==> config.mk <==
export PLATFORM = ihp-sg13g2
export DESIGN_NAME = motor_move_sched_flat
export DESIGN_NICKNAME = d
export VERILOG_FILES = /design/src/rtl/motor_move_sched_pkg.sv /design/src/rtl/motor_move_sched_if.sv /design/src/rtl/motor_move_sched_rate.sv /design/src/rtl/motor_move_sched.sv /design/src/flat_wrapper.sv
export SDC_FILE = /design/constraint.sdc
export NUM_CORES = 1
export LEC_CHECK = 0
export ABC_AREA = 1
export BUFFER_PORTS_ARGS = -buffer_cell sg13g2_buf_2
export CELL_PAD_IN_SITES_DETAIL_PLACEMENT = 2
export CELL_PAD_IN_SITES_GLOBAL_PLACEMENT = 2
export CORE_MARGIN = 20
export CORE_UTILIZATION = 32
export DETAILED_ROUTE_END_ITERATION = 10
export GPL_TIMING_DRIVEN = 0
export PLACE_DENSITY = 0.9
export RECOVER_POWER = 25
export SYNTH_ARGS = -nofsm -noshare
export SYNTH_HDL_FRONTEND = slang
export SYNTH_HIERARCHICAL = 1
export SYNTH_SLANG_ARGS = --single-unit
==> constraint.sdc <==
create_clock -name clk -period 2.7 [get_ports clk]
set_input_delay 0.27 -clock clk [delete_from_list [all_inputs] [get_ports clk]]
set_output_delay 0.27 -clock clk [all_outputs]
set_load 0.1 [all_outputs]
==> src/rtl/motor_move_sched_pkg.sv <==
// Shared types and helpers for the stepper move scheduler.
// Holds the FSM state encoding, requester indices and the fixed-priority pick.
package motor_sched_pkg;

    typedef enum logic [1:0] {
        ST_IDLE   = 2'd0,
        ST_SETTLE = 2'd1,
        ST_RUN    = 2'd2,
        ST_DONE   = 2'd3
    } state_t;

    localparam int REQ_QR  = 0;
    localparam int REQ_GEO = 1;
    localparam int REQ_GPS = 2;

    localparam int MIN_PERIOD_DEF = 2;

    // Lowest index wins: QR over geo over gps.
    function automatic logic [1:0] pick_req(input logic [2:0] valid);
        if (valid[REQ_QR])       return 2'(REQ_QR);
        else if (valid[REQ_GEO]) return 2'(REQ_GEO);
        else                     return 2'(REQ_GPS);
    endfunction

    function automatic logic [2:0] lowest_one(input logic [2:0] valid);
        return valid & (~valid + 3'd1);
    endfunction

endpackage

==> src/rtl/motor_move_sched_if.sv <==
// Request bus between the three move requesters and the scheduler.
// Slice i of req_steps/req_period belongs to requester i (0 QR, 1 geo, 2 gps).
interface motor_move_sched_if #(
    parameter int STEP_W = 16,
    parameter int PER_W  = 16
);
    logic [2:0]          req_valid;
    logic [2:0]          req_ready;
    logic [2:0]          req_dir;
    logic [3*STEP_W-1:0] req_steps;
    logic [3*PER_W-1:0]  req_period;

    modport master (
        output req_valid, req_dir, req_steps, req_period,
        input  req_ready
    );

    modport slave (
        input  req_valid, req_dir, req_steps, req_period,
        output req_ready
    );
endinterface

==> src/rtl/motor_move_sched_rate.sv <==
// Step-period down-counter: tick when the count is 0 while running, then reload period-1.
// load takes priority and primes the counter so the first tick lands period cycles later.
module step_rate_gen #(
    parameter int PER_W = 16
) (
    input  logic             clk,
    input  logic             rst_n,
    input  logic             load,
    input  logic             run,
    input  logic [PER_W-1:0] period,
    output logic             tick
);
    logic [PER_W-1:0] cnt;

    // NOTE: clocked state uses non-blocking assignment so every register sees pre-edge values.
    always_ff @(posedge clk) begin
        if (!rst_n) begin
            cnt <= '0;
        end else if (load) begin
            cnt <= period - PER_W'(1);
        end else if (run) begin
            cnt <= (cnt == '0) ? period - PER_W'(1) : cnt - PER_W'(1);
        end
    end

    assign tick = run && (cnt == '0);

endmodule

==> src/rtl/motor_move_sched.sv <==
// Move scheduler: grants one requester at a time and emits an exact number of step
// pulses at the latched period, after a fixed direction-settle gap.
module motor_move_sched
    import motor_sched_pkg::*;
#(
    parameter int STEP_W     = 16,
    parameter int PER_W      = 16,
    parameter int DIR_SETTLE = 8,
    parameter int MIN_PERIOD = MIN_PERIOD_DEF
) (
    input  logic              clk,
    input  logic              rst_n,
    motor_move_sched_if.slave req,
    input  logic              abort,
    output logic              step_pulse,
    output logic              step_dir,
    output logic              step_en,
    output logic              busy,
    output logic [1:0]        grant_id,
    output logic [STEP_W-1:0] steps_left,
    output logic              done,
    output logic              aborted
);
    localparam int SET_W = $clog2(DIR_SETTLE + 1);

    state_t             state, state_nxt;
    logic               dir_q;
    logic               abort_q;
    logic               end_by_abort;
    logic [PER_W-1:0]   period_q;
    logic [SET_W-1:0]   settle_cnt;

    logic               grant;
    logic [1:0]         sel;
    logic               sel_dir;
    logic [STEP_W-1:0]  sel_steps;
    logic [PER_W-1:0]   sel_period_raw;
    logic [PER_W-1:0]   sel_period;

    logic               tick;
    logic               rate_load;
    logic               rate_run;
    logic               last_step;

    // Request decode is only consumed on the grant cycle.
    always_comb begin
        sel            = pick_req(req.req_valid);
        grant          = (state == ST_IDLE) && (|req.req_valid);
        sel_dir        = req.req_dir[sel];
        sel_steps      = req.req_steps[int'(sel)*STEP_W +: STEP_W];
        sel_period_raw = req.req_period[int'(sel)*PER_W +: PER_W];
        sel_period     = (sel_period_raw < PER_W'(MIN_PERIOD)) ? PER_W'(MIN_PERIOD)
                                                                : sel_period_raw;
    end

    assign rate_run  = (state == ST_RUN);
    assign rate_load = (state == ST_SETTLE) && !abort
                       && (settle_cnt == SET_W'(DIR_SETTLE - 1));
    assign last_step = tick && (steps_left == STEP_W'(1));

    step_rate_gen #(.PER_W(PER_W)) u_rate (
        .clk    (clk),
        .rst_n  (rst_n),
        .load   (rate_load),
        .run    (rate_run),
        .period (period_q),
        .tick   (tick)
    );

    // NOTE: every output of this block gets a default first, so no path can infer a latch.
    always_comb begin
        state_nxt     = state;
        end_by_abort  = 1'b0;
        req.req_ready = '0;
        step_en       = 1'b0;
        step_dir      = dir_q;
        case (state)
            ST_IDLE: begin
                if (grant) begin
                    req.req_ready = lowest_one(req.req_valid);
                    step_en       = 1'b1;
                    step_dir      = sel_dir;
                    state_nxt     = (sel_steps == '0) ? ST_DONE : ST_SETTLE;
                end
            end
            ST_SETTLE: begin
                step_en = 1'b1;
                if (abort) begin
                    state_nxt    = ST_DONE;
                    end_by_abort = 1'b1;
                end else if (rate_load) begin
                    state_nxt = ST_RUN;
                end
            end
            ST_RUN: begin
                step_en = 1'b1;
                // A final pulse completes the move even if abort arrives with it.
                if (last_step) begin
                    state_nxt = ST_DONE;
                end else if (abort) begin
                    state_nxt    = ST_DONE;
                    end_by_abort = 1'b1;
                end
            end
            ST_DONE: begin
                state_nxt = ST_IDLE;
            end
            default: state_nxt = ST_IDLE;
        endcase
    end

    assign step_pulse = tick;
    assign busy       = (state != ST_IDLE);
    assign done       = (state == ST_DONE);
    assign aborted    = done && abort_q;

    always_ff @(posedge clk) begin
        if (!rst_n) begin
            state      <= ST_IDLE;
            dir_q      <= 1'b0;
            abort_q    <= 1'b0;
            period_q   <= '0;
            settle_cnt <= '0;
            steps_left <= '0;
            grant_id   <= '0;
        end else begin
            state <= state_nxt;
            if (grant) begin
                dir_q      <= sel_dir;
                period_q   <= sel_period;
                steps_left <= sel_steps;
                grant_id   <= sel;
                abort_q    <= 1'b0;
                settle_cnt <= '0;
            end
            if (state == ST_SETTLE) begin
                settle_cnt <= settle_cnt + SET_W'(1);
            end
            if (tick) begin
                steps_left <= steps_left - STEP_W'(1);
            end
            if (end_by_abort) begin
                abort_q <= 1'b1;
            end
        end
    end

endmodule
==> src/flat_wrapper.sv <==
// flat-port wrapper written by rule: the top's interface ports become plain ports
module motor_move_sched_flat import motor_sched_pkg::*;
#(
    parameter int STEP_W     = 16,
    parameter int PER_W      = 16,
    parameter int DIR_SETTLE = 8,
    parameter int MIN_PERIOD = MIN_PERIOD_DEF
)
  (clk, rst_n, abort, step_pulse, step_dir, step_en, busy, grant_id, steps_left, done, aborted, req_req_valid, req_req_dir, req_req_steps, req_req_period, req_req_ready);
  motor_move_sched_if #(.STEP_W(STEP_W), .PER_W(PER_W)) req_i ();
  input  logic clk;
  input  logic rst_n;
  input  logic abort;
  output logic step_pulse;
  output logic step_dir;
  output logic step_en;
  output logic busy;
  output logic [1:0] grant_id;
  output logic [STEP_W-1:0] steps_left;
  output logic done;
  output logic aborted;
  input wire logic [$bits(req_i.req_valid)-1:0] req_req_valid;
  input wire logic [$bits(req_i.req_dir)-1:0] req_req_dir;
  input wire logic [$bits(req_i.req_steps)-1:0] req_req_steps;
  input wire logic [$bits(req_i.req_period)-1:0] req_req_period;
  output wire logic [$bits(req_i.req_ready)-1:0] req_req_ready;
  assign req_i.req_valid = req_req_valid;
  assign req_i.req_dir = req_req_dir;
  assign req_i.req_steps = req_req_steps;
  assign req_i.req_period = req_req_period;
  assign req_req_ready = req_i.req_ready;
  motor_move_sched #(.STEP_W(STEP_W), .PER_W(PER_W), .DIR_SETTLE(DIR_SETTLE), .MIN_PERIOD(MIN_PERIOD)) u_core (.clk(clk), .rst_n(rst_n), .req(req_i), .abort(abort), .step_pulse(step_pulse), .step_dir(step_dir), .step_en(step_en), .busy(busy), .grant_id(grant_id), .steps_left(steps_left), .done(done), .aborted(aborted));
endmodule
# After elaboration in Yosys (flattened, before gate mapping)
# Cells that the tools add are included.
# word_totals
register_bits,58
mem_bits_ro,0
n_memories,0
mem_bits_rw,0
latchBits,0
elab_cells,75
output_inout_bits,27
# op_classes
muxes,30
n_eq_ne,8
div,0
shift,2
order_cmp,2
bitwise,2
addsub,5
reduce_logical,18
n_mul,0
# ops
op,n
two-way mux 16 bit,6
indexed part select 48 x 7 -> 16 bit,2
"subtractor 16 x 1 -> 16 bit, second input constant",3
logical NOT 16 bit,2
"equality test 16 x 1 -> 1 bit, second input constant",1
"< comparator 16 x 2 -> 1 bit, second input constant",1
two-way mux 2 bit,8
nonzero test 2 bit,5
two-way mux 1 bit,8
two-way mux 4 bit,2
case mux 2 bit (4 select lines),1
logical AND 1 bit,6
two-way mux 3 bit,2
"!= test 3 x 2 -> 1 bit, second input constant",2
"adder 4 x 1 -> 4 bit, second input constant",1
"equality test 2 bit, second input constant",2
"equality test 4 x 3 -> 1 bit, second input constant",1
case mux 1 bit (2 select lines),2
"adder 3 x 1 -> 3 bit, second input constant",1
AND 3 bit,1
"< comparator 2 x 3 -> 1 bit, second input constant",1
NOT 3 bit,1
AND reduction 3 bit,1
OR reduction 3 bit,1
other kinds (6),6

# Depth between registers and ports, before layout
# Gate-level depths: netlist of run 1.
# depth
depth_word,7
depth_mapped,20

# By module
# Netlist of run 1, hierarchy kept.
# by_module_without_submodules
mod,instances,area_each_um2,cells_per_inst
motor_move_sched,1,5412.1,464
step_rate_gen,1,2447.6,201

# Least setup slack after synthesis of run 1
# No wires, ideal clock.
# synth_timing
kind,reg-to-reg
start,register u_core.u_rate.cnt[0]
end,register u_core.state[0]
t_arrival_ps,2983
setup_time_ps,122
path_stages_with_launch,21
path_slack_ps,-405
t_required_ps,2578
path_cell_list,dfrbpq_1 -> nor2_2 -> nand3_1 -> nor3_2 -> nand3_1 -> nor3_2 -> nand3_1 -> nor3_2 -> nand3_1 -> buf_4 -> buf_2 -> nor2b_1 -> buf_1 -> nand2_1 -> nor4_1 -> nand2_1 -> nand2_1 -> nand2_1 -> nor2_1 -> nor2_1 -> nor2_1
# synth_via
elab_chain_len,5
# synth_rtl
item,line,source
from (decl),motor_move_sched_rate.sv:13,logic [PER_W-1:0] cnt;
from (signal assigned),motor_move_sched_rate.sv:20,cnt <= period - PER_W'(1);
from (signal assigned),motor_move_sched_rate.sv:22,cnt <= (cnt == '0) ? period - PER_W'(1) : cnt - PER_W'(1);
logical NOT 16 bit (*),motor_move_sched_rate.sv:26,assign tick = run && (cnt == '0);
logical AND 1 bit (*),motor_move_sched_rate.sv:26,
via step_pulse,flat_wrapper.sv:14,output logic step_pulse;
logical AND 1 bit (*),motor_move_sched.sv:59,assign last_step = tick && (steps_left == STEP_W'(1));
two-way mux 2 bit / != test 3 x 2 -> 1 bit (equally long branches),n/a,
case mux 2 bit (4 select lines) / AND reduction 3 bit (equally long branches),n/a,
to (signal assigned),motor_move_sched.sv:127,state <= state_nxt;
to (decl),motor_move_sched.sv:26,"state_t state, state_nxt;"
# Mark *: on every way through the listed nets, which the timed path passes. The rest lies on a longest branch.
# A chain may end at the register's enable or synchronous reset.

# Final worst setup path of run 1
# layout_timing
start,register u_core.u_rate.cnt[0]
end,register u_core.steps_left[15]
# layout_via
elab_chain_len,3
# layout_rtl
item,line,source
logical NOT 16 bit (*),motor_move_sched_rate.sv:26,
logical AND 1 bit (*),motor_move_sched_rate.sv:26,
two-way mux 16 bit / nonzero test 2 bit (equally long branches),n/a,
to (signal assigned),motor_move_sched.sv:131,steps_left <= sel_steps;
to (signal assigned),motor_move_sched.sv:140,steps_left <= steps_left - STEP_W'(1);
to (decl),motor_move_sched.sv:20,"output logic [STEP_W-1:0] steps_left,"
# Mark *: on every way between the ends. The rest lies on a longest branch, timed or not.

==> Implementation_results.wiki, run 1 <==
{| class="wikitable"
! Metric !! Value
|-
| Status || finished, violations left
|-
| Violated checks || max-fanout violations
|-
| FF-to-FF setup slack || 0.16 ns
|-
| I/O pin count || 132
|-
| Total placed cells including tap cells || 881
|-
| Launch point of the worst reg-to-reg path || u_core/u_rate/cnt[0]
|-
| Hold bufs inserted after CTS || 0
|-
| Final Wtd Congestion || 0.6187
|-
| Global-route wire length before repair || 40880 microns
|-
| Highest net fanout along the worst path || 8
|-
| Max Clock Freq || 0.3942 GHz
|-
| Hold Crit Class || input pin to flip-flop
|-
| Highest ir drop seen on vdd || 0.01062 V
|-
| Post-detailed-route count of antenna-violating nets || 0
|-
| Per-instance average area after synthesis || 11.82 sq um
|-
| CP cell instances || nor2_2 -> nand3_1 -> nor3_2 -> nand3_1 -> nor3_2 -> nand3_1 -> nor3_2 -> nand3_1 -> buf_4 -> buf_4 -> buf_4 -> nor2b_2 -> buf_8 -> inv_1 -> buf_2 -> nor2_2 -> nand3_1 -> nand3_1 -> nand2_1 -> nor2_1
|-
| Number of distinct library cell variants in the gate-level netlist after synthesis || 27
|-
| Sw Share || 35.14%
|-
| Cell count after synthesis || 665
|-
| Detailed Routing Iterations Pass 1 || 4
|-
| Global-route total usage across every layer || 9.442%
|-
| Clock tree root buffer cell || buf_8
|-
| Worst reg2reg endpoint || u_core/steps_left[15]
|-
| Register area share after synthesis || 36.15%
|-
| Post-synth top area cell || dfrbpq_1
|-
| Highest cell delay on the worst timing path || 0.21 ns
|-
| Critical path destination || u_core/steps_left[15]
|-
| Top area cells in the synthesized netlist || dfrbpq_1 (36%), nand2_1 (15%), nor2_1 (7.6%)
|-
| Tap Cells || 0
|-
| Clock tree from TritonCTS || done
|-
| Clk_skew || 0.005112 ns
|-
| Number of design rule violations left after detail routing || 0
|-
| Kind of end point of the critical path || flip-flop
|-
| Clock Sink Count || 58
|-
| Die Footprint || 0.03870 sq mm
|-
| Antenna violations before repair || 0
|-
| Vertical extent of the die || 196.7 microns
|-
| Power density over the cells || 419.7 mW/mm^2
|-
| Origin of the worst setup path || u_core/u_rate/cnt[0]
|-
| Path length in cells of the critical path || 20
|-
| Placeable Area || 0.02366 sq mm
|-
| Power consumption || 4.460 mW
|-
| Leak || 840.8 nW
|-
| Share of the synthesized area in the top cell type || 36.15%
|-
| Proportion of power drawn by flip-flops and latches || 34.3%
|-
| Clock network latency to the later pin of the worst-skew pair || 0.30 ns
|-
| Number of vias in the routed layout || 5150
|-
| Floorplan die width || 196.7 microns
|-
| Initial core utilization || 33.22%
|-
| Max-slew violation count || 0
|-
| Number of I/O port buffers || 130
|-
| Final-report hold violation count || 0
|-
| Placed instance area || 0.009705 sq mm
|-
| Area Growth Syn to Fin || 35.20%
|-
| First-iteration detailed-routing DRC count || 244
|-
| Detailed-route wire length || 27190 microns
|-
| Comb pwr share || 36.4%
|-
| Power spent charging and discharging nets || 1.567 mW
|-
| Area of the mapped netlist || 0.007860 sq mm
|-
| Fraction of layout cells with a size suffix above 1 || 17.86%
|-
| Number of global-route vias before repair || 5601
|-
| Pin count of the biggest net entering global routing || 17
|-
| Share of total power in the clock network || 29.3%
|-
| Cells on worst reg2reg path || 20
|-
| Pins over their fanout limit || 1
|-
| Final setup violating endpoints || 0
|-
| Setup crit start kind || flip-flop
|-
| Setup repair after global routing missed its margin || no
|-
| TritonCTS buffer count || 17
|-
| Post-layout instance count excluding filler cells || 924
|-
| Crit-path most repeated cell || nand3_1
|-
| Period utilisation layout || 93.96%
|-
| Via/cell ratio || 5.574
|-
| Transition time at the pin with the least slew margin || 0.4443 ns
|-
| Delay-heaviest family, CP || simple AND/OR/NAND/NOR gates
|-
| Power Internal || 2.892 mW
|-
| Total of flip-flops plus latches after synthesis || 58
|-
| CTS Buffer Depth || 2
|-
| Commonest register cell after synthesis || dfrbpq_1
|-
| Critical Setup Path Class || flip-flop to flip-flop
|-
| H-tree Lvls || 4
|-
| Ys Warns || 5
|-
| Data arrival time at the worst-slack endpoint || 2.71 ns
|-
| Post-layout minimum cycle time || 2.537 ns
|-
| Count of inserted antenna diode cells || 0
|-
| Average wire per standard cell || 29.43 microns
|-
| Slew headroom || 82.28%
|-
| Clock-pin transition on the worst setup and hold timing paths || 0.03 ns
|-
| Critical-path cell with the highest stage delay || dfrbpq_2
|-
| Area of all placed cells without fillers || 0.01063 sq mm
|-
| Buffers plus inverters on the worst setup path || 6
|-
| Maximum Capacitance Violations || 0
|-
| Critical path data required time || 2.87 ns
|-
| Num rows || 40
|-
| Hpwl dp || 21550 microns
|-
| Final nets || 1016
|-
| Gr ovfl total || 0
|}
[cells in the mapped netlist, types with 11 or more instances]
master	number
o21ai_1	47
buf_1	24
a21oi_1	52
nand2_1	161
nand3_1	65
inv_1	61
dfrbpq_1	58
xnor2_1	21
nor2_1	82
nand2b_1	12
nor2b_1	27
nor3_1	11
[area by class of cell]
cell class | instances | area, sq um
fillers | 1694 | 13030
tie cells | 58 | 420.9
plain buffers | 30 | 281.2
multi-input cells | 511 | 4420
clock buffers | 26 | 814.7
inverters | 64 | 353.8
clock inverters | 6 | 32.66
repair buffers | 171 | 1461
flip-flops and latches | 58 | 2843
[power groups by stage]
stage / Clock (mW) / Sequential, mW / Combinational (mW)
floorplan: 0 / 1.69 / 0.934
detailed placement: 0 / 1.54 / 1.53
CTS: 1.32 / 1.53 / 1.58
global placement: 0 / 1.52 / 1.43
finish: 1.31 / 1.53 / 1.62
global route: 1.36 / 1.55 / 1.76
[what timing repair did]
item / in CTS / in global routing
setup endpoints to repair: 20 / 15
pin swaps: 5 / 8
resized for setup: 1 / 8
setup buffers: 5 / 6
[worst register-to-register path, delay by kind of cell, from the launching register on]
| family | cells | stage delay [ns] |
|---|---|---|
| AND/OR/NAND/NOR | 14 | 1.60 |
| buffers and inverters | 6 | 0.60 |
| flip-flops | 1 | 0.21 |
[flip-flops by register name, indices dropped and copies added (netlist names)]
signal             cells
u_core/period_q       16
u_core/steps_left     16
u_core/u_rate/cnt     16
u_core/settle_cnt      4
u_core/grant_id        2
u_core/state           2
u_core/abort_q         1
u_core/dir_q           1
[kinds of logic (layout without fill, tap and decap cells)]
logic type             Yosys count  after routing  synth area share [%]
AND/OR/NAND/NOR                381            381                 39.11
other                            2             58                0.1847
XOR/XNOR                        21             21                 3.878
buffers and inverters           94            297                 7.803
flip-flops                      58             58                 36.15
AO/OA/AOI/OAI                  109            109                 12.88
[placed cells by master, fill, tap and decap left out, drive strengths merged, types with 8 or more instances in the layout]
master / instances
a21oi: 52
a22oi: 8
buf: 227
dfrbpq: 58
inv: 70
nand2: 169
nand2b: 12
nand3: 65
nor2: 87
nor2b: 27
nor3: 14
o21ai: 47
tiehi: 58
xnor2: 21
[routing by layer]
metal   global-route usage (%)  routed length [microns]
Metal2                   23.64                    14740
Metal3                   14.89                    11930
Metal4                  0.2516                      512
Metal5                       0                        0
[worst min path at each step]
stage                     slack [ns]  cells past startpoint              endpoint                 start
after detailed placement        0.29                      1  u_core/settle_cnt[2]  u_core/settle_cnt[2]
after floorplan                 0.27                      1  u_core/settle_cnt[2]  u_core/settle_cnt[2]
after global routing            0.18                      3        u_core/abort_q                 abort
after global placement          0.28                      1  u_core/settle_cnt[2]  u_core/settle_cnt[2]
after CTS                       0.17                      3        u_core/abort_q                 abort
final                           0.19                      3        u_core/abort_q                 abort
[metrics by stage]
stage | TNS (ns) | hold slack, ns | util (%) | setup WS [ns]
2_1_floorplan | 0 | 0.2671 | - | 0.0007456
3_3_place_gp | -0.007544 | 0.2819 | 40.10 | -0.007489
3_5_place_dp | -5.444 | 0.2941 | 41.02 | -0.3975
4_1_cts | 0 | 0.1659 | 44.76 | 0.04357
5_1_grt | 0 | 0.1819 | 44.92 | 0.003201
6_report | 0 | 0.1859 | 44.92 | 0.1630
Power figures use the tool's default switching activity.
==> run 2, diff against run 1 <==
--- a/config.mk
+++ b/config.mk
@@ -10,10 +10,10 @@
 export CELL_PAD_IN_SITES_DETAIL_PLACEMENT = 2
 export CELL_PAD_IN_SITES_GLOBAL_PLACEMENT = 2
 export CORE_MARGIN = 20
-export CORE_UTILIZATION = 32
+export CORE_UTILIZATION = 34
 export DETAILED_ROUTE_END_ITERATION = 10
 export GPL_TIMING_DRIVEN = 0
-export PLACE_DENSITY = 0.9
+export PLACE_DENSITY = 0.95
 export RECOVER_POWER = 25
 export SYNTH_ARGS = -nofsm -noshare
 export SYNTH_HDL_FRONTEND = slang
==> constraint.sdc (replaced) <==
create_clock -name clk -period 2.95 [get_ports clk]
set_input_delay 0.295 -clock clk [delete_from_list [all_inputs] [get_ports clk]]
set_output_delay 0.295 -clock clk [all_outputs]
set_load 0.1 [all_outputs]
==> run 2 against run 1 <==
The flow still finishes with violations (max-fanout violations). Final cell count decreased by 1.1%. Clock skew rose by 0.0029 ns. Global-route usage is 1.4 points higher. Combinational power fell by 6%. Wire length grew 9.1%. Critical path depth down 2. Clock power fell by 11%.
==> Implementation_results.wiki, run 2 (synthesized netlist as in run 1, its figures left out) <==
{| class="wikitable"
! Metric !! Value
|-
| Initial core utilization || 35.15% (+1.9 points)
|-
| Period utilisation layout || 92.54% (-1.4 points)
|-
| Clock Sink Count || 58 (unchanged)
|-
| Status || finished, violations left
|-
| Final Wtd Congestion || 0.6221 (+0.55%)
|-
| Critical-path cell with the highest stage delay || dfrbpq_1
|-
| Highest net fanout along the worst path || 8 (unchanged)
|-
| H-tree Lvls || 4 (unchanged)
|-
| Critical Setup Path Class || flip-flop to flip-flop
|-
| Area of all placed cells without fillers || 0.01053 sq mm (-0.94%)
|-
| Clock tree from TritonCTS || done
|-
| Violated checks || max-fanout violations
|-
| Registers with the most flip-flops || u_core/period_q (16), u_core/steps_left (16), u_core/u_rate/cnt (16)
|-
| Sum of negative setup slack || 0 ns (unchanged)
|-
| Most common cell after layout, fill and taps aside || nand2_1
|-
| Antenna violations before repair || 0 (unchanged)
|-
| Hold Crit Class || input pin to flip-flop
|-
| Post-layout minimum cycle time || 2.730 ns (+0.1929 ns)
|-
| Data arrival time at the worst-slack endpoint || 2.90 ns (+0.19 ns)
|-
| Average wire per standard cell || 32.45 microns (+10%)
|-
| Global-route wire length before repair || 44600 microns (+9.1%)
|-
| Hold bufs inserted after CTS || 0 (unchanged)
|-
| Multi-input gate area || 0.004416 sq mm (about the same)
|-
| Pre-CTS setup slack || -0.2622 ns (+0.1354 ns)
|-
| Least setup slack across all paths after layout || 0.2201 ns (+0.05710 ns)
|-
| Placeable Area || 0.02236 sq mm (-5.5%)
|-
| CTS Buffer Depth || 2 (unchanged)
|-
| Final nets || 1015 (-0.098%)
|-
| Clock-pin transition on the worst setup and hold timing paths || 0.03 ns (about the same)
|-
| CP cell instances || nor2_2 -> nand3_1 -> nor3_2 -> nand3_1 -> nor3_2 -> nand3_1 -> nor3_2 -> nand3_1 -> buf_4 -> buf_2 -> buf_2 -> nor2b_2 -> buf_8 -> buf_1 -> buf_1 -> nand2_1 -> a21o_1 -> a21oi_1
|-
| Area Growth Syn to Fin || 33.93%
|-
| Critical path data required time || 3.12 ns (+0.25 ns)
|-
| Post-detailed-route count of antenna-violating nets || 0 (unchanged)
|-
| Highest cell delay on the worst timing path || 0.22 ns (about the same)
|-
| Detailed Routing Iterations Pass 1 || 4 (unchanged)
|-
| Power density over the cells || 388.5 mW/mm^2 (-7.4%)
|-
| Num rows || 39 (-2.5%)
|-
| Delay-heaviest family, CP || simple AND/OR/NAND/NOR gates
|-
| Kind of end point of the critical path || flip-flop
|-
| Post-layout instance count excluding filler cells || 914 (-1.1%)
|-
| Clock tree root buffer cell || buf_8
|-
| Number of vias in the routed layout || 5506 (+6.9%)
|-
| Pins over their fanout limit || 1 (unchanged)
|-
| Max Clock Freq || 0.3663 GHz (-7.1%)
|-
| Total placed cells including tap cells || 881 (unchanged)
|-
| Clock network latency to the later pin of the worst-skew pair || 0.30 ns (about the same)
|-
| Final-report hold violation count || 0 (unchanged)
|-
| Count of inserted antenna diode cells || 0 (unchanged)
|-
| Vertical extent of the die || 192.0 microns (-2.4%)
|-
| Fraction of layout cells with a size suffix above 1 || 17.51% (-0.35 points)
|-
| Number of design rule violations left after detail routing || 0 (unchanged)
|-
| FF-to-FF setup slack || 0.22 ns (+0.06 ns)
|-
| Setup crit start kind || flip-flop
|-
| Clk_skew || 0.007997 ns (+0.002885 ns)
|-
| Buffers plus inverters on the worst setup path || 6 (unchanged)
|-
| Detailed-route wire length || 29660 microns (+9.1%)
|-
| Final setup violating endpoints || 0 (unchanged)
|-
| Placed instance area || 0.009667 sq mm (-0.39%)
|-
| Seq. cell area || 0.002841 sq mm (about the same)
|-
| TritonCTS buffer count || 17 (unchanged)
|-
| Via/cell ratio || 6.024 (+8.1%)
|-
| Max-slew violation count || 0 (unchanged)
|-
| Tap Cells || 0 (unchanged)
|-
| Number of I/O port buffers || 130 (unchanged)
|-
| Worst slack on hold paths || 0.2087 ns (+0.02278 ns)
|-
| I/O pin count || 132 (unchanged)
|-
| Setup repair after global routing missed its margin || no
|-
| Leak || 772.3 nW (-8.1%)
|-
| Floorplan die width || 192.0 microns (-2.4%)
|-
| Highest ir drop seen on vdd || 0.02013 V (+89%)
|-
| Count of fill cells added during filler insertion || 1582 (-6.6%)
|-
| Most used cells in the layout excluding fill and tap cells || nand2_1 (159), buf_2 (114), buf_1 (81), nor2_1 (81), inv_1 (67)
|-
| Crit-path most repeated cell || nand3_1
|-
| Number of global-route vias before repair || 5786 (+3.3%)
|-
| Hpwl dp || 21270 microns (-1.3%)
|-
| Maximum Capacitance Violations || 0 (unchanged)
|-
| Finished Core Util || 47.08% (+2.2 points)
|-
| Transition time at the pin with the least slew margin || 0.4377 ns (-0.006548 ns)
|-
| Slew headroom || 82.54% (+0.26 points)
|-
| Die Footprint || 0.03688 sq mm (-4.7%)
|-
| Power consumption || 4.090 mW (-8.3%)
|-
| Gr ovfl total || 0 (unchanged)
|-
| Global-route total usage across every layer || 10.85% (+1.4 points)
|-
| First-iteration detailed-routing DRC count || 347 (+42%)
|-
| Pin count of the biggest net entering global routing || 17 (unchanged)
|}
[run 2: changes by cell type in the layout (fill, tap and decap cells not counted), sizes merged]
cell  change
buf      -10
[run 2: worst reg2reg max path, stage by stage, from the launching register on]
cell      delay [ns]
dfrbpq_1        0.22
nor2_2          0.12
nand3_1         0.14
nor3_2          0.17
nand3_1         0.16
nor3_2          0.13
nand3_1         0.15
nor3_2          0.15
nand3_1         0.10
buf_4           0.12
buf_2           0.09
buf_2           0.13
nor2b_2         0.12
buf_8           0.12
buf_1           0.13
buf_1           0.21
nand2_1         0.14
a21o_1          0.13
a21oi_1         0.06
[run 2: final timing paths]
kind / start / end / depth (start not counted)
setup / recovery: u_core/u_rate/cnt[0] / u_core/steps_left[12] / 18
hold / removal: abort / u_core/abort_q / 3
setup reg to reg: u_core/u_rate/cnt[0] / u_core/steps_left[12] / 18
hold reg to reg: u_core/settle_cnt[2] / u_core/settle_cnt[2] / 1
[run 2: report_power, final]
part,switching [mW],internal (mW)
clock,0.345,0.817
sequential,0.109,1.30
combinational,1.03,0.487
total,1.49,2.60
[run 2: area by class of cell]
type	count	area share (%)
clock buffers	17	7.118
tie cells	58	3.999
multi-input cells	511	41.95
repair buffers	170	13.65
clock inverters	6	0.3102
plain buffers	30	2.620
inverters	64	3.361
flip-flops and latches	58	26.99
[run 2: per-layer routing]
layer   share of wire (%)  track usage [%]  routed length [microns]
Metal3                 42            15.74                    12410
Metal5              0.010                0                        3
Metal4                4.2           0.4401                     1252
Metal2                 54            28.80                    15990
[run 2: repair_timing]
item                       CTS  global route
setup endpoints to repair   20            14
setup buffers                5             5
gates resized for setup      2             7
pin swaps                    5             7
==> run 3, diff against run 2 <==
--- a/config.mk
+++ b/config.mk
@@ -5,12 +5,12 @@
 export SDC_FILE = /design/constraint.sdc
 export NUM_CORES = 1
 export LEC_CHECK = 0
-export ABC_AREA = 1
+export ABC_AREA = 0
 export BUFFER_PORTS_ARGS = -buffer_cell sg13g2_buf_2
 export CELL_PAD_IN_SITES_DETAIL_PLACEMENT = 2
 export CELL_PAD_IN_SITES_GLOBAL_PLACEMENT = 2
 export CORE_MARGIN = 20
-export CORE_UTILIZATION = 34
+export CORE_UTILIZATION = 37
 export DETAILED_ROUTE_END_ITERATION = 10
 export GPL_TIMING_DRIVEN = 0
 export PLACE_DENSITY = 0.95
==> run 3 against run 2 <==
The flow still finishes with violations (max-fanout violations). Die area down 7.7%. Global-route usage up 0.90 points. Highest routed layer unchanged. Final cell count down 17%. Flip-flop and latch count unchanged.
==> Implementation_results.wiki, run 3 <==
{| class="wikitable"
! Metric !! Value
|-
| Status || finished, violations left
|-
| Violated checks || max-fanout violations
|-
| Worst slack on hold paths || 0.3011 ns (+0.09242 ns)
|-
| Share of total power in the clock network || 37.7% (+9.3 points)
|-
| Tap Cells || 0 (unchanged)
|-
| Pins over their fanout limit || 1 (unchanged)
|-
| Hold path startpoint || abort
|-
| Post-detailed-route count of antenna-violating nets || 0 (unchanged)
|-
| Kind of end point of the critical path || flip-flop
|-
| Gr ovfl total || 0 (unchanged)
|-
| Seq. cell area || 0.002841 sq mm (unchanged)
|-
| Most used cells in the layout excluding fill and tap cells || buf_2 (122), buf_1 (59), mux2_1 (58), dfrbpq_1 (58), tiehi (58)
|-
| Hpwl dp || 21380 microns (+0.51%)
|-
| Cell types with the highest counts after synthesis || dfrbpq_1 (58), mux2_1 (58), a21oi_1 (50), nand2_1 (49), o21ai_1 (41)
|-
| Register area share after synthesis || 36.76% (+0.61 points)
|-
| Highest ir drop seen on vdd || 0.01322 V (-34%)
|-
| Sw Share || 27.69% (-8.7 points)
|-
| Critical path data required time || 3.12 ns (about the same)
|-
| Power density over the cells || 295.7 mW/mm^2 (-24%)
|-
| Area Growth Syn to Fin || 33.17%
|-
| Critical Setup Path Class || flip-flop to flip-flop
|-
| Most common cell after layout, fill and taps aside || buf_2
|-
| Final-report hold violation count || 0 (unchanged)
|-
| Post-layout instance count excluding filler cells || 755 (-17%)
|-
| Fraction of layout cells with a size suffix above 1 || 21.32% (+3.8 points)
|-
| Setup crit start kind || flip-flop
|-
| Worst reg2reg endpoint || u_core/steps_left[7]
|-
| Finished Core Util || 51.11% (+4.0 points)
|-
| Count of fill cells added during filler insertion || 1315 (-17%)
|-
| Number of global-route vias before repair || 5366 (-7.3%)
|-
| I/O pin count || 132 (unchanged)
|-
| Clock-pin transition on the worst setup and hold timing paths || 0.03 ns (about the same)
|-
| Leak || 665.6 nW (-14%)
|-
| Pin count of the biggest net entering global routing || 17 (unchanged)
|-
| Initial core utilization || 38.38% (+3.2 points)
|-
| Global-route wire length before repair || 43680 microns (-2.0%)
|-
| Proportion of power drawn by flip-flops and latches || 39.8% (+5.4 points)
|-
| Fraction of the mapped netlist area in compound gates || 14.88% (+2.0 points)
|-
| Clock tree root buffer cell || buf_8
|-
| Max Clock Freq || 0.3654 GHz (-0.25%)
|-
| Post-synth top area cell || dfrbpq_1
|-
| Post-layout minimum cycle time || 2.737 ns (+0.006924 ns)
|-
| Worst Hold Depth || 3 (unchanged)
|-
| Clock Sink Count || 58 (unchanged)
|-
| Registers with the most flip-flops || u_core/period_q (16), u_core/steps_left (16), u_core/u_rate/cnt (16)
|-
| Hold Path Sink || u_core/abort_q
|-
| Cells on worst reg2reg path || 15 (-3)
|-
| Average wire per standard cell || 38.92 microns (+20%)
|-
| Combinational family with the most area after synthesis || simple AND/OR/NAND/NOR gates
|-
| Clock tree from TritonCTS || done
|-
| Cell count after synthesis || 516 (-22%)
|-
| Floorplan die width || 184.5 microns (-3.9%)
|-
| Clk_skew || 0.01923 ns (+0.01123 ns)
|-
| Top area cells in the synthesized netlist || dfrbpq_1 (37%), mux2_1 (14%), a21oi_1 (5.9%)
|-
| Total of flip-flops plus latches after synthesis || 58 (unchanged)
|-
| Power spent charging and discharging nets || 0.8430 mW (-43%)
|-
| Number of distinct library cell variants in the gate-level netlist after synthesis || 37 (+37%)
|-
| Simple-gate portion of the synthesized area || 26.88% (-12 points)
|-
| Setup repair after global routing missed its margin || no
|-
| Hold Crit Class || input pin to flip-flop
|-
| Commonest register cell after synthesis || dfrbpq_1
|-
| Final Wtd Congestion || 0.6223 (about the same)
|-
| Global-route total usage across every layer || 11.75% (+0.90 points)
|-
| Max-slew violation count || 0 (unchanged)
|-
| Sum of negative setup slack || 0 ns (unchanged)
|-
| CTS Buffer Depth || 2 (unchanged)
|-
| Number of vias in the routed layout || 5031 (-8.6%)
|-
| Data arrival time at the worst-slack endpoint || 2.90 ns (about the same)
|-
| Final nets || 856 (-16%)
|-
| Highest net fanout along the worst path || 8 (unchanged)
|-
| Ys Warns || 5 (unchanged)
|-
| Mux share of post-synthesis cell area || 13.62% (+14 points)
|-
| Clock network latency to the later pin of the worst-skew pair || 0.30 ns (about the same)
|-
| Launch point of the worst reg-to-reg path || u_core/state[0]
|-
| Multi-input gate area || 0.004467 sq mm (+1.2%)
|-
| Comb pwr share || 22.5% (-15 points)
|-
| Detailed-route wire length || 29390 microns (-0.91%)
|-
| Slew headroom || 82.45% (-0.096 points)
|-
| Number of design rule violations left after detail routing || 0 (unchanged)
|-
| Count of inserted antenna diode cells || 0 (unchanged)
|-
| Die Footprint || 0.03405 sq mm (-7.7%)
|-
| Per-instance average area after synthesis || 14.98 sq um (+27%)
|-
| Power Internal || 2.200 mW (-15%)
|-
| H-tree Lvls || 4 (unchanged)
|-
| Vertical extent of the die || 184.5 microns (-3.9%)
|-
| Maximum Capacitance Violations || 0 (unchanged)
|-
| FF-to-FF setup slack || 0.21 ns (about the same)
|-
| Via/cell ratio || 6.664 (+11%)
|-
| Share of the synthesized area in the top cell type || 36.76% (+0.61 points)
|-
| First-iteration detailed-routing DRC count || 419 (+21%)
|-
| Detailed Routing Iterations Pass 1 || 5 (+1)
|-
| Number of I/O port buffers || 129 (-0.77%)
|-
| Area of the mapped netlist || 0.007729 sq mm (-1.7%)
|-
| Antenna violations before repair || 0 (unchanged)
|-
| Final setup violating endpoints || 0 (unchanged)
|-
| Transition time at the pin with the least slew margin || 0.4401 ns (+0.002413 ns)
|-
| Placeable Area || 0.02014 sq mm (-9.9%)
|-
| Period utilisation layout || 92.77% (+0.23 points)
|-
| TritonCTS buffer count || 17 (unchanged)
|-
| Num rows || 37 (-5.1%)
|-
| Total placed cells including tap cells || 725 (-18%)
|-
| Xor and xnor area share after synthesis || 2.254% (-1.6 points)
|}
[run 3: cell types whose count changed in the layout (fill, tap and decap cells not counted), moves of 15 or more]
cell / previous run / this run
inv_1: 67 / 33
buf_1: 81 / 59
nor2_1: 81 / 33
nor2b_1: 26 / 8
nand2_1: 159 / 49
mux2_1: 0 / 58
nand3_1: 65 / 12
and2_1: 2 / 20
nor4_1: 0 / 15
[run 3: timing repair]
item | CTS | global route
setup buffers | 1 | 6
cloned | 0 | 0
hold buffers | 0 | 0
gates resized for setup | 2 | 1
setup endpoints to repair | 10 | 8
pin swaps | 1 | 2
[run 3: worst max-delay path, stage by stage (launching register included)]
cell      delay [ns]
dfrbpq_1        0.25
nand2b_1        0.14
inv_1           0.09
buf_4           0.12
buf_1           0.22
nand2b_2        0.17
nor3_2          0.17
nand4_1         0.19
nor2_2          0.15
buf_2           0.13
buf_1           0.18
nor3_2          0.16
buf_2           0.13
buf_1           0.17
a221oi_1        0.27
nor2_1          0.08
[run 3: cells by family after synthesis]
| logic type | Yosys count |
|---|---|
| simple gates | 217 |
| compound gates | 116 |
| mux | 58 |
| flops | 58 |
| buf+inv | 53 |
| xor+xnor | 12 |
| other cells | 2 |
[run 3: area by class of cell]
| class | count | share of cell area, % |
|---|---|---|
| multi-input combinational | 403 | 43.40 |
| sequential | 58 | 27.60 |
| timing repair buffer | 160 | 13.24 |
| clock buffer | 17 | 7.280 |
| tie | 58 | 4.090 |
| buffer | 26 | 2.644 |
| inverter | 27 | 1.428 |
| clock inverter | 6 | 0.3173 |
[run 3: worst max path at each step]
| stage | startpoint | end | depth (start not counted) | slack, ns |
|---|---|---|---|---|
| floorplan | u_core/state[0] | u_core/steps_left[8] | 12 | 0.39 |
| global placement | u_core/state[0] | u_core/steps_left[7] | 12 | 0.51 |
| detailed placement | u_core/state[0] | u_core/steps_left[7] | 15 | -0.04 |
| CTS | u_core/state[0] | u_core/steps_left[7] | 15 | 0.07 |
| global route | u_core/state[0] | u_core/steps_left[7] | 15 | 0.03 |
| finish | u_core/state[0] | u_core/steps_left[7] | 15 | 0.21 |
[run 3: layer usage]
layer | vias to the layer above | share of wire, % | routed length (microns) | GRT usage (%)
Metal5 | - | 0.088 | 26 | 0
Metal4 | 3 | 5.1 | 1489 | 0.7857
Metal3 | 189 | 41 | 12040 | 16.80
Metal2 | 2512 | 54 | 15830 | 31.24
Metal1 | 2327 | - | - | -
[run 3: stage by stage]
step / total power, mW / cell area, sq um / worst slack [ns]
floorplan: 1.647 / 8136 / 0.3878
global placement: 1.822 / 9306 / 0.5097
detailed placement: 1.863 / 9480 / -0.03716
CTS: 3.045 / 10280 / 0.07378
global route: 3.146 / 10290 / 0.02548
finish: 3.044 / 10290 / 0.2132
[run 3: power by group through the flow]
| stage | Clock (mW) | Combinational (mW) | Sequential, mW |
|---|---|---|---|
| after floorplan | 0 | 0.359 | 1.29 |
| after global placement | 0 | 0.614 | 1.21 |
| after detailed placement | 0 | 0.648 | 1.22 |
| after CTS | 1.16 | 0.677 | 1.21 |
| after global routing | 1.20 | 0.731 | 1.22 |
| final | 1.15 | 0.685 | 1.21 |
